$ cat src/rtl/ws2812b_pkg.sv
// Shared pixel width, default WS2812B timing (100 MHz clock) and FSM encoding.
package ws2812b_pkg;
  localparam int PIX_W        = 24;
  localparam int DEF_NUM_LEDS = 3;
  localparam int DEF_T0H_CYC  = 40;
  localparam int DEF_T1H_CYC  = 80;
  localparam int DEF_BIT_CYC  = 125;
  localparam int DEF_RES_CYC  = 5000;

  typedef enum logic [1:0] {
    ST_IDLE  = 2'd0,
    ST_FETCH = 2'd1,
    ST_SEND  = 2'd2,
    ST_LATCH = 2'd3
  } state_t;

  // Counter width for values 0..n-1, never narrower than one bit.
  function automatic int cnt_w(input int n);
    return (n > 1) ? $clog2(n) : 1;
  endfunction
endpackage

$ cat src/rtl/ws2812b_bit_enc.sv
// One WS2812B bit: a one-cycle load starts a BIT_CYC period that is high for
// T1H_CYC/T0H_CYC cycles; bit_done_o marks the last cycle so the next load can abut it.
module ws2812b_bit_enc
  import ws2812b_pkg::*;
#(
  parameter int T0H_CYC = DEF_T0H_CYC,
  parameter int T1H_CYC = DEF_T1H_CYC,
  parameter int BIT_CYC = DEF_BIT_CYC
) (
  input  logic clk_i,
  input  logic rst_ni,
  input  logic load_i,
  input  logic bit_i,
  output logic bit_o,
  output logic bit_done_o
);
  localparam int            CW   = cnt_w(BIT_CYC);
  localparam logic [CW-1:0] LAST = CW'(BIT_CYC - 1);
  localparam logic [CW:0]   HI0  = (CW+1)'(T0H_CYC);
  localparam logic [CW:0]   HI1  = (CW+1)'(T1H_CYC);

  logic          r_active;
  logic          r_val;
  logic [CW-1:0] r_cnt;
  logic [CW:0]   w_hi;

  always_ff @(posedge clk_i or negedge rst_ni) begin
    if (!rst_ni) begin
      r_active <= 1'b0;
      r_val    <= 1'b0;
      r_cnt    <= '0;
    end else if (load_i) begin
      r_active <= 1'b1;
      r_val    <= bit_i;
      r_cnt    <= '0;
    end else if (r_active) begin
      if (r_cnt == LAST) begin
        r_active <= 1'b0;
        r_cnt    <= '0;
      end else begin
        r_cnt <= r_cnt + CW'(1);
      end
    end
  end

  // Compare one bit wider so a high time equal to the full period still fits.
  assign w_hi       = r_val ? HI1 : HI0;
  assign bit_o      = r_active & ({1'b0, r_cnt} < w_hi);
  assign bit_done_o = r_active & (r_cnt == LAST);
endmodule

$ cat src/rtl/ws2812b_frame_ctrl.sv
// WS2812B frame controller: fetches NUM_LEDS GRB pixels over valid/ready with a
// one-entry prefetch, streams them MSB first without gaps, then holds the reset latch.
module ws2812b_frame_ctrl
  import ws2812b_pkg::*;
#(
  parameter int NUM_LEDS = DEF_NUM_LEDS,
  parameter int T0H_CYC  = DEF_T0H_CYC,
  parameter int T1H_CYC  = DEF_T1H_CYC,
  parameter int BIT_CYC  = DEF_BIT_CYC,
  parameter int RES_CYC  = DEF_RES_CYC
) (
  input  logic                         clk_i,
  input  logic                         rst_ni,
  input  logic                         start_i,
  input  logic                         pix_valid_i,
  input  logic [PIX_W-1:0]             pix_data_i,
  output logic                         pix_ready_o,
  output logic [cnt_w(NUM_LEDS)-1:0]   pix_idx_o,
  output logic                         busy_o,
  output logic                         done_o,
  output logic                         underrun_o,
  output logic                         bit_o
);
  localparam int               IDX_W    = cnt_w(NUM_LEDS);
  localparam int               NXF_W    = cnt_w(NUM_LEDS + 1);
  localparam int               LAT_W    = cnt_w(RES_CYC);
  localparam logic [IDX_W-1:0] IDX_LAST = IDX_W'(NUM_LEDS - 1);
  localparam logic [NXF_W-1:0] NXF_ALL  = NXF_W'(NUM_LEDS);
  localparam logic [LAT_W-1:0] LAT_LAST = LAT_W'(RES_CYC - 1);
  localparam logic [4:0]       BIT_LAST = 5'(PIX_W - 1);

  state_t             r_state, w_state_nxt;
  logic [PIX_W-2:0]   r_rest;
  logic [PIX_W-1:0]   r_hold;
  logic               r_hold_vld;
  logic [4:0]         r_bit_idx;
  logic [IDX_W-1:0]   r_idx;
  logic [NXF_W-1:0]   r_nxf;
  logic [LAT_W-1:0]   r_lat_cnt;
  logic               w_more, w_xfer, w_last_bit, w_bit_done;
  logic               w_enc_load, w_enc_bit;

  assign w_more     = (r_nxf != NXF_ALL);
  assign w_xfer     = pix_valid_i & pix_ready_o;
  assign w_last_bit = (r_bit_idx == BIT_LAST);
  assign busy_o     = (r_state != ST_IDLE);
  assign pix_idx_o  = r_idx;

  always_ff @(posedge clk_i or negedge rst_ni) begin
    if (!rst_ni) r_state <= ST_IDLE;
    else         r_state <= w_state_nxt;
  end

  always_comb begin
    w_state_nxt = r_state;
    pix_ready_o = 1'b0;
    w_enc_load  = 1'b0;
    w_enc_bit   = 1'b0;
    done_o      = 1'b0;
    underrun_o  = 1'b0;
    case (r_state)
      ST_IDLE: if (start_i) w_state_nxt = ST_FETCH;
      ST_FETCH: begin
        pix_ready_o = 1'b1;
        if (pix_valid_i) begin
          w_enc_load  = 1'b1;
          w_enc_bit   = pix_data_i[PIX_W-1];
          w_state_nxt = ST_SEND;
        end
      end
      ST_SEND: begin
        pix_ready_o = ~r_hold_vld & w_more;
        if (w_bit_done) begin
          if (!w_last_bit) begin
            w_enc_load = 1'b1;
            w_enc_bit  = r_rest[PIX_W-2];
          end else if (r_hold_vld) begin
            w_enc_load = 1'b1;
            w_enc_bit  = r_hold[PIX_W-1];
          end else if (w_xfer) begin
            // A pixel arriving exactly at the boundary goes straight to the wire.
            w_enc_load = 1'b1;
            w_enc_bit  = pix_data_i[PIX_W-1];
          end else begin
            underrun_o  = w_more;
            w_state_nxt = ST_LATCH;
          end
        end
      end
      ST_LATCH: begin
        if (r_lat_cnt == LAT_LAST) begin
          done_o      = 1'b1;
          w_state_nxt = ST_IDLE;
        end
      end
      default: w_state_nxt = ST_IDLE;
    endcase
  end

  always_ff @(posedge clk_i or negedge rst_ni) begin
    if (!rst_ni) begin
      r_rest     <= '0;
      r_hold     <= '0;
      r_hold_vld <= 1'b0;
      r_bit_idx  <= '0;
      r_idx      <= '0;
      r_nxf      <= '0;
      r_lat_cnt  <= '0;
    end else begin
      if ((r_state == ST_IDLE) && start_i) begin
        r_idx      <= '0;
        r_nxf      <= '0;
        r_hold_vld <= 1'b0;
      end
      if (w_xfer) begin
        r_nxf <= r_nxf + NXF_W'(1);
        if (r_idx != IDX_LAST) r_idx <= r_idx + IDX_W'(1);
      end
      if ((r_state == ST_FETCH) && w_xfer) begin
        r_rest    <= pix_data_i[PIX_W-2:0];
        r_bit_idx <= '0;
      end else if ((r_state == ST_SEND) && w_bit_done) begin
        if (!w_last_bit) begin
          r_rest    <= {r_rest[PIX_W-3:0], 1'b0};
          r_bit_idx <= r_bit_idx + 5'd1;
        end else if (r_hold_vld) begin
          r_rest     <= r_hold[PIX_W-2:0];
          r_bit_idx  <= '0;
          r_hold_vld <= 1'b0;
        end else if (w_xfer) begin
          r_rest    <= pix_data_i[PIX_W-2:0];
          r_bit_idx <= '0;
        end
      end
      if ((r_state == ST_SEND) && w_xfer && !(w_bit_done && w_last_bit)) begin
        r_hold     <= pix_data_i;
        r_hold_vld <= 1'b1;
      end
      if (r_state == ST_LATCH) r_lat_cnt <= (r_lat_cnt == LAT_LAST) ? '0 : r_lat_cnt + LAT_W'(1);
      else                     r_lat_cnt <= '0;
    end
  end

  ws2812b_bit_enc #(
    .T0H_CYC (T0H_CYC),
    .T1H_CYC (T1H_CYC),
    .BIT_CYC (BIT_CYC)
  ) u_bit_enc (
    .clk_i      (clk_i),
    .rst_ni     (rst_ni),
    .load_i     (w_enc_load),
    .bit_i      (w_enc_bit),
    .bit_o      (bit_o),
    .bit_done_o (w_bit_done)
  );
endmodule

$ cat config.mk
export PLATFORM = ihp-sg13g2
export DESIGN_NAME = ws2812b_frame_ctrl
export DESIGN_NICKNAME = d
export VERILOG_FILES = /design/src/rtl/ws2812b_pkg.sv /design/src/rtl/ws2812b_bit_enc.sv /design/src/rtl/ws2812b_frame_ctrl.sv
export SDC_FILE = /design/constraint.sdc
export NUM_CORES = 1
export LEC_CHECK = 0
export BUFFER_PORTS_ARGS = -buffer_cell sg13g2_buf_2
export CAP_MARGIN = 10
export CORE_MARGIN = 20
export CORE_UTILIZATION = 64
export CTS_CLUSTER_DIAMETER = 150
export DETAILED_ROUTE_END_ITERATION = 10
export PLACE_DENSITY = 0.87
export SYNTH_ARGS = -nofsm -noshare
export SYNTH_HDL_FRONTEND = slang
export SYNTH_SLANG_ARGS = --single-unit
$ cat constraint.sdc
create_clock -name clk_i -period 2.6 [get_ports clk_i]
set_input_delay 0.26 -clock clk_i [delete_from_list [all_inputs] [get_ports clk_i]]
set_output_delay 0.26 -clock clk_i [all_outputs]
set_load 0.005 [all_outputs]
* Word level (Yosys, flattened, before mapping)
Cells that the tools add are included.
W data, S select, Z words.
** Word-level totals
- Output and inout bits :: 7
- Input port bits :: 28
- Memories kept :: 0
- Logic and storage cells :: 110
- Memory bits (read-only) :: 0
- Latch bits :: 0
- Bits in writable memories :: 0
- Register bits after elaboration :: 81
** Operators by class
- Bitwise gates (word level) :: 5
- Multiplexer cells :: 58
- Div/mod/pow operators :: 0
- Add/subtract/negate cells :: 5
- Shift operators :: 0
- Equality and inequality tests :: 16
- Reduce and logical (&&, ||, !) cells :: 14
- $lt $le $gt $ge :: 1
- Multipliers :: 0
** Operators by type and width (number)
- $mux W23 :: 5
- $mux W7 :: 4
- $mux W1 :: 26
- $mux W13 :: 2
- $mux W5 :: 5
- $mux W2 :: 12
- $ne A2 B2 Y1 const B :: 9
- $add A13 B1 Y13 const B :: 1
- $eq A13 B13 Y1 const B :: 1
- $lt A7 B8 Y1 :: 1
- $pmux W2 S4 :: 1
- $reduce_bool A2 Y1 :: 4
- $add A7 B1 Y7 const B :: 1
- $eq A7 B7 Y1 const B :: 1
- $reduce_and A7 Y1 :: 1
- $logic_and A1 B1 Y1 :: 6
- $pmux W1 S2 :: 3
- $add A5 B1 Y5 const B :: 1
- $eq A5 B5 Y1 const B :: 1
- $add A2 B1 Y2 const B :: 2
- $and A1 B1 Y1 :: 4
- $eq A2 B2 Y1 const B :: 2
- $ne A4 B3 Y1 const B :: 1
- $eq A2 B1 Y1 const B :: 1
- other kinds (4) :: 4

* Longest topological paths before layout
Gate-level depths: netlist of the first run.
- Depth in word-level cells :: 10
- Gate-level depth with buffers :: 10
- Depth with buffers taken out :: 5

* Cells and area by module
Synthesis of the first run repeated with hierarchy kept, for this count alone.
** Second synthesis, totals
- Cells, all modules :: 446
- Area total of the unflattened synthesis :: 7796.4 µm²
** By module, submodules not included
- ws2812b_frame_ctrl :: times used 1, cells each 386, area each 6847.5 µm², seq. area each 3527.2 µm²
- ws2812b_bit_enc :: times used 1, cells each 60, area each 948.9 µm², seq. area each 440.9 µm²

* Worst setup path before layout of the first run
No wires, ideal clock.
- Path kind :: register -> register
- From :: register r_state[1]
- To :: register r_rest[10]
- Period minus slack after synthesis :: 1.254 ns
- Path buffers :: 5
- Setup time :: 0.118 ns
- Cell stages (with the launch flop) :: 11
- Arrival time :: 1.136 ns
- Path slack :: 1.346 ns
- Cell sequence :: dfrbpq_1 -> buf_8 -> nand3b_1 -> buf_4 -> o21ai_1 -> buf_4 -> o21ai_1 -> buf_4 -> nand2_2 -> buf_8 -> mux2_1
** Between the ends
- Cells in the longest elaborated chain, start to end :: 6
- Elaborated cells on any way between the ends :: 10
- Those cells by class :: eq/ne (3); mux (2); bitwise (1); reduce/logical (4)
** Ends and longest elaborated chain
- start: declaration :: RTL line ws2812b_frame_ctrl.sv:32 : state_t r_state, w_state_nxt;
- start signal: assignment :: RTL line ws2812b_frame_ctrl.sv:51 : else r_state <= w_state_nxt;
- $eq A2 B2 Y1 / $eq A2 B1 Y1 (equally long branches) :: RTL line ws2812b_frame_ctrl.sv:61, ws2812b_frame_ctrl.sv:122, ws2812b_frame_ctrl.sv:119
- $pmux W1 S2 :: RTL line ws2812b_frame_ctrl.sv:61 : case (r_state)
- $and A1 B1 Y1 :: RTL line ws2812b_frame_ctrl.sv:44 : assign w_xfer = pix_valid_i & pix_ready_o;
- $logic_and A1 B1 Y1 :: RTL line ws2812b_frame_ctrl.sv:119 : if ((r_state == ST_FETCH) && w_xfer) begin
- $ne A4 B3 Y1 (no line) / $reduce_bool A2 Y1 (equally long branches)
- $reduce_and A2 Y1 (no line)
- end signal: assignment :: RTL line ws2812b_frame_ctrl.sv:120 : r_rest <= pix_data_i[PIX_W-2:0];
- end signal: assignment :: RTL line ws2812b_frame_ctrl.sv:124 : r_rest <= {r_rest[PIX_W-3:0], 1'b0};
- end signal: assignment :: RTL line ws2812b_frame_ctrl.sv:127 : r_rest <= r_hold[PIX_W-2:0];
- end: declaration :: RTL line ws2812b_frame_ctrl.sv:33 : logic [PIX_W-2:0] r_rest;
Parallel ways exist; a longest one is shown, timed or not.
A chain may end at the register's enable or synchronous reset.

* Final worst setup path of the first run
- From :: register r_state[1]
- To :: register r_rest[3]
Same word-level chain as after synthesis.

==> results of run 1 <==
==> per-layer routing <==
metal   GRT usage, %  vias up  part of all wire [%]
Metal1             -     1657                     -
Metal2         20.26     1403                    53
Metal3         12.07       79                    44
Metal4             0        0                   3.4
Metal5             0        -                     0
==> worst max path at each step <==
stage | to | from
floorplan | r_rest[10] | r_state[1]
global placement | r_hold[5] | pix_valid_i
detailed placement | r_hold[4] | pix_valid_i
CTS | underrun_o | u_bit_enc.r_cnt[3]
global route | r_rest[3] | r_state[1]
finish | r_rest[3] | r_state[1]
==> per-stage QoR <==
step                instance area (sq um)  util, %  total power [mW]
floorplan                            7541        -             1.907
CTS                                  8315    72.75             2.780
detailed placement                   7842    68.60             1.970
global route                         8315    72.75             2.854
finish                               8315    72.75             2.766
global placement                     7842    68.60             1.959
==> power by group through the flow <==
| stage | Clock (mW) | Sequential (mW) | Combinational (mW) |
|---|---|---|---|
| final | 0.809 | 1.79 | 0.169 |
| after CTS | 0.825 | 1.79 | 0.168 |
| after global placement | 0 | 1.80 | 0.157 |
| after global routing | 0.869 | 1.79 | 0.192 |
| after detailed placement | 0 | 1.80 | 0.166 |
| after floorplan | 0 | 1.79 | 0.122 |
==> cells in the final DEF, fill, tap and decap left out, types with 6 or more instances in the layout <==
| cell | instances |
|---|---|
| nor3_1 | 6 |
| nand2_1 | 41 |
| nor2b_1 | 8 |
| o21ai_1 | 24 |
| xor2_1 | 9 |
| inv_1 | 27 |
| buf_2 | 37 |
| dfrbpq_1 | 81 |
| nor2_1 | 31 |
| mux2_1 | 50 |
| a21oi_1 | 7 |
| xnor2_1 | 7 |
| nand3_1 | 75 |
| buf_8 | 16 |
| buf_1 | 40 |
==> final cells by class <==
type	instances	area, sq um	share of cell area, %
multi-input cells	295	3182	38.27
clock buffers	17	391.9	4.713
flip-flops and latches	81	3968	47.72
clock inverters	15	81.65	0.9819
repair buffers	77	626.0	7.528
inverters	12	65.32	0.7855
==> kinds of logic (layout without fill, tap and decap cells) <==
kind of cell           count (synthesis)  after routing
AO/OA/AOI/OAI                         39             39
XOR/XNOR                              16             16
buffers and inverters                 41            121
flip-flops                            81             81
multiplexers                          50             50
AND/OR/NAND/NOR                      190            190
==> registers in the layout, indices dropped and copies added, names as in the netlist <==
signal	count
pix_idx_o	2
r_bit_idx	5
r_hold	24
r_hold_vld	1
r_lat_cnt	13
r_nxf	2
r_rest	23
r_state	2
u_bit_enc.r_active	1
u_bit_enc.r_cnt	7
u_bit_enc.r_val	1
==> impl_metrics.ini, run 1 <==
[status]
status = finished with violations
violations = max-fanout violations

[timing]
rsz0062_at_grt = false
setup_violations = 0
drv_fanout = 1
final.setup.tns_ns = 0
fmax_ghz = 0.5859
timing_hold_violations_final = 0
timing.hold.ws_ns = 0.1220
skew_ns = 0.005584
fin_crit_sh_pct = 65.65
slew_viol_final = 0
worstMarginPinSlew_ns = 0.6585
fin_ws_ns = 0.8932
timing.slew.headroom_pct = 73.74
min_period_ns = 1.707

[synthesis]
synth.most_common_cell = dfrbpq_1
synth_compound_area_share_pct = 5.027
synthCells = 417
ys.warnings.count = 1
synth.mux.area_fraction_pct = 12.03
synth_nets = 445
synth_top_area_share_pct = 52.62
postSynthAreaPerCell_sq_um = 18.08
synth_area_sq_mm = 0.007541
synth.yosys.seq_area_share_pct = 52.62
synthFlopType = dfrbpq_1
synth_xor_area_share_pct = 3.080
ys_top_cells_by_area = dfrbpq_1, mux2_1, nand3_1, nand2_1, nor2_1
ys_seq_elements = 81
ys_types = 32
synth_commonest_cells = dfrbpq_1, nand3_1, mux2_1
yosys.area.top_type = dfrbpq_1
synth_comb_area_leader = simple AND/OR/NAND/NOR gates
yosys.area_share.simple_pct = 22.06

[power]
p_int_mw = 2.300
p_switching_mw = 0.4657
power_frac_comb_pct = 6.1
power_leakage_nw = 249.2
p_per_area_mw_per_mm2 = 332.7
pwr-share-seq_pct = 64.6
ir_worst_vdd_uv = 5002
p_sw_share_pct = 16.84
power_frac_clock_pct = 29.2

[floorplan]
rows = 28
tap_cells = 0
die_x_um = 148.5
fp.dieH_um = 148.5
core_sq_mm = 0.01143
die_area_sq_mm = 0.02207
initial_core_util_pct = 65.97
ioPinCount = 35

[grt]
grt_pass1_wl_um = 19530
grt_util_all_layers_pct = 7.830
overflow = 0
grt_max_degree = 17
grt_pass1_vias = 3257
antenna_found_initial = 0

[drt]
drt_iter0_drc = 181
wirelength_um = 11850
viasPerCell = 6.316
ant_nets = 0
wl_metal2_um = 6265
remaining_drc_errors = 0
metal4_length_um = 398
dr_wl_metal3_um = 5185
via_count = 3139
dr.pass1.iters = 4
routedWlPerCell_um = 23.84

[final_layout]
area.growth.synth_to_final_pct = 10.27
n_fill_cell = 485
layout-drive-gt1-share_pct = 11.47
antenna_cells = 0
layoutNonFillerInstCount = 497
nets = 512

[cts]
cts_resized = 0
cts_tree = done
clock_latency_ns = 0.33
path_clk_slew_ns = 0.03
cts_max_level = 4
cts-hold-fix-buffers = 0
cts_max_path_buffers = 2
root_buffer = buf_4
clkSinkCount = 81
postCtsSetupRepairBufs = 0
cts_buffers = 17

[setup_path]
critPathTopFamily = buffers and inverters
slowest_stage = dfrbpq_1
start_kind = flip-flop
crit_path_max_fanout = 8
r2r_setup_slack_ns = 0.89
cpPeakStageDelay_ns = 0.23
worstPathArrival_ns = 1.92
cp-end-kind = flip-flop
r2r-start = r_state[1]
r2r_end = r_rest[3]
path_buf_inv = 5
criticalPathCategory = flip-flop to flip-flop
crit_chain = nand3b_1 > buf_1 > buf_1 > buf_1 > buf_1 > buf_1 > nand3_1 > nand3_1 > mux2_1
cp.required_ns = 2.82
cp.depth = 9
cp_common_cell = buf_1
reg2reg_depth = 9

[hold_path]
hold_path.class = primary input to flip-flop
min_path_cells = 2
min_to = r_hold[14]
hp-start = pix_data_i[14]

[run]
maxCapViolations = 0

[place]
placed_cells = 465
portBuffers = 34
dpl_worst_slack_ns = 0.8667
dpl.hpwl_um = 9032
globalplace.congestion = 0.5018
No activity file was read; power rests on OpenSTA's default activity.
==> run 2: changes to the inputs <==
--- a/config.mk
+++ b/config.mk
@@ -8,10 +8,10 @@
 export BUFFER_PORTS_ARGS = -buffer_cell sg13g2_buf_2
 export CAP_MARGIN = 10
 export CORE_MARGIN = 20
-export CORE_UTILIZATION = 64
+export CORE_UTILIZATION = 54
 export CTS_CLUSTER_DIAMETER = 150
 export DETAILED_ROUTE_END_ITERATION = 10
-export PLACE_DENSITY = 0.87
+export PLACE_DENSITY = 0.78
 export SYNTH_ARGS = -nofsm -noshare
 export SYNTH_HDL_FRONTEND = slang
 export SYNTH_SLANG_ARGS = --single-unit
==> constraint.sdc (replaced) <==
create_clock -name clk_i -period 1.5 [get_ports clk_i]
set_input_delay 0.15 -clock clk_i [delete_from_list [all_inputs] [get_ports clk_i]]
set_output_delay 0.15 -clock clk_i [all_outputs]
set_load 0.005 [all_outputs]
==> impl_metrics.ini, run 2 (synthesized netlist as in run 1, its figures left out) <==
[status]
status = finished with violations
violations = max-fanout violations

[power]
p_per_area_mw_per_mm2 = 549.4
p_sw_share_pct = 17.52
power_frac_clock_pct = 29.2
power_frac_comb_pct = 8.5
p_switching_mw = 0.8597
pwr-share-seq_pct = 62.3
p_int_mw = 4.047
ir_worst_vdd_uv = 6870
power_leakage_nw = 339.6

[setup_path]
start_kind = flip-flop
cp-end-kind = flip-flop
worstPathArrival_ns = 1.61
crit_path_max_fanout = 8
r2r_end = r_bit_idx[3]
cp.required_ns = 1.72
criticalPathCategory = flip-flop to flip-flop
reg2reg_depth = 7
r2r_setup_slack_ns = 0.11
r2r-start = r_state[0]

[cts]
cts_max_path_buffers = 2
clkSinkCount = 81
clock_latency_ns = 0.33
root_buffer = buf_4
cts_buffers = 17
cts_tree = done
path_clk_slew_ns = 0.04
cts_max_level = 4

[final_layout]
layoutNonFillerInstCount = 552
largest_reg_flops = 24
layout_common_cells = dfrbpq_1, nand3_1, buf_1
top_register = r_hold
final_common_cell = dfrbpq_1
area.growth.synth_to_final_pct = 18.46
top_regs = r_hold x24, r_rest x23, r_lat_cnt x13
nets = 567
fin_util_pct = 66.98
antenna_cells = 0
layout-drive-gt1-share_pct = 13.41

[grt]
grt_max_degree = 17
overflow = 0
grt_pass1_vias = 3525
grt_util_all_layers_pct = 7.463
antenna_found_initial = 0
grt_pass1_wl_um = 21380

[place]
dpl_worst_slack_ns = -0.2524
globalplace.congestion = 0.4788
portBuffers = 34
dpl.hpwl_um = 9559
placed_cells = 496

[run]
maxCapViolations = 0

[floorplan]
initial_core_util_pct = 56.54
ioPinCount = 35
die_x_um = 158.2
core_sq_mm = 0.01334
fp.dieH_um = 158.2
die_area_sq_mm = 0.02502
rows = 30
tap_cells = 0

[drt]
viasPerCell = 6.223
routedWlPerCell_um = 23.71
dr.pass1.iters = 4
ant_nets = 0
remaining_drc_errors = 0
via_count = 3435
wirelength_um = 13090
drt_iter0_drc = 167

[timing]
skew_ns = 0.003049
worstMarginPinSlew_ns = 0.2853
slew_viol_final = 0
timing_hold_violations_final = 0
timing.slew.headroom_pct = 88.62
timing.hold.ws_ns = 0.01234
fin_crit_sh_pct = 92.80
fin_ws_ns = 0.1080
setup_violations = 0
fmax_ghz = 0.7184
drv_fanout = 1
rsz0062_at_grt = false
min_period_ns = 1.392

[hold_path]
min_to = r_hold[21]
hp-start = pix_data_i[21]
min_path_cells = 2
hold_path.class = primary input to flip-flop
run 2: final cells by class:
type,instances,area (sq um)
Clock buffer,17,391.9
Clock inverter,15,81.65
Fill cell,604,4404
Inverter,12,65.32
Multi-Input combinational cell,295,3190
Sequential cell,81,3968
Timing Repair Buffer,132,1236
run 2: metal layers:
metal	up-vias	part of all wire [%]	track usage [%]	routed length, um
Metal5	-	0	0	0
Metal4	0	2.8	0.1855	365
Metal3	67	42	11.25	5556
Metal2	1604	55	19.37	7165
Metal1	1764	-	-	-
run 2: stage by stage:
step | total power [mW] | TNS [ns] | instance area, sq um
after floorplan | 3.306 | 0 | 7541
after global placement | 3.451 | -4.812 | 8103
after detailed placement | 3.474 | -4.479 | 8103
after CTS | 4.898 | 0 | 8657
after global routing | 5.055 | 0 | 8932
final | 4.907 | 0 | 8932
run 2: worst max-delay path by stage:
stage          slack (ns)          from  cells past startpoint      endpoint
6_report             0.11    r_state[0]                      7  r_bit_idx[3]
4_1_cts             0.005  r_bit_idx[2]                      9     r_rest[4]
5_1_grt             0.005    r_state[0]                      6    underrun_o
3_5_place_dp        -0.25    r_state[0]                      6     r_hold[7]
2_1_floorplan        0.25    r_state[1]                     10    r_rest[10]
3_3_place_gp        -0.26    r_state[0]                      6     r_hold[8]
run 2: repair_timing:
action / in CTS / in global routing
setup buffers: 1 / 8
resized for setup: 1 / 6
pin swaps: 1 / 3
setup endpoints to repair: 25 / 41
endpoints found under the hold margin: 4 / 12
hold buffers: 4 / 12
run 2: power by group through the flow:
stage / Clock [mW] / Combinational, mW / Sequential, mW
final: 1.43 / 0.419 / 3.06
after global routing: 1.53 / 0.459 / 3.06
after CTS: 1.45 / 0.396 / 3.06
after detailed placement: 0 / 0.387 / 3.09
after global placement: 0 / 0.367 / 3.08
after floorplan: 0 / 0.212 / 3.09
run 2: worst max-delay path: stages (launching register included):
cell and delay, ns:
dfrbpq_1 0.20, a21o_1 0.13, o21ai_1 0.12, buf_1 0.19, o21ai_1 0.15, buf_2 0.16
nor2_1 0.13, mux2_1 0.19
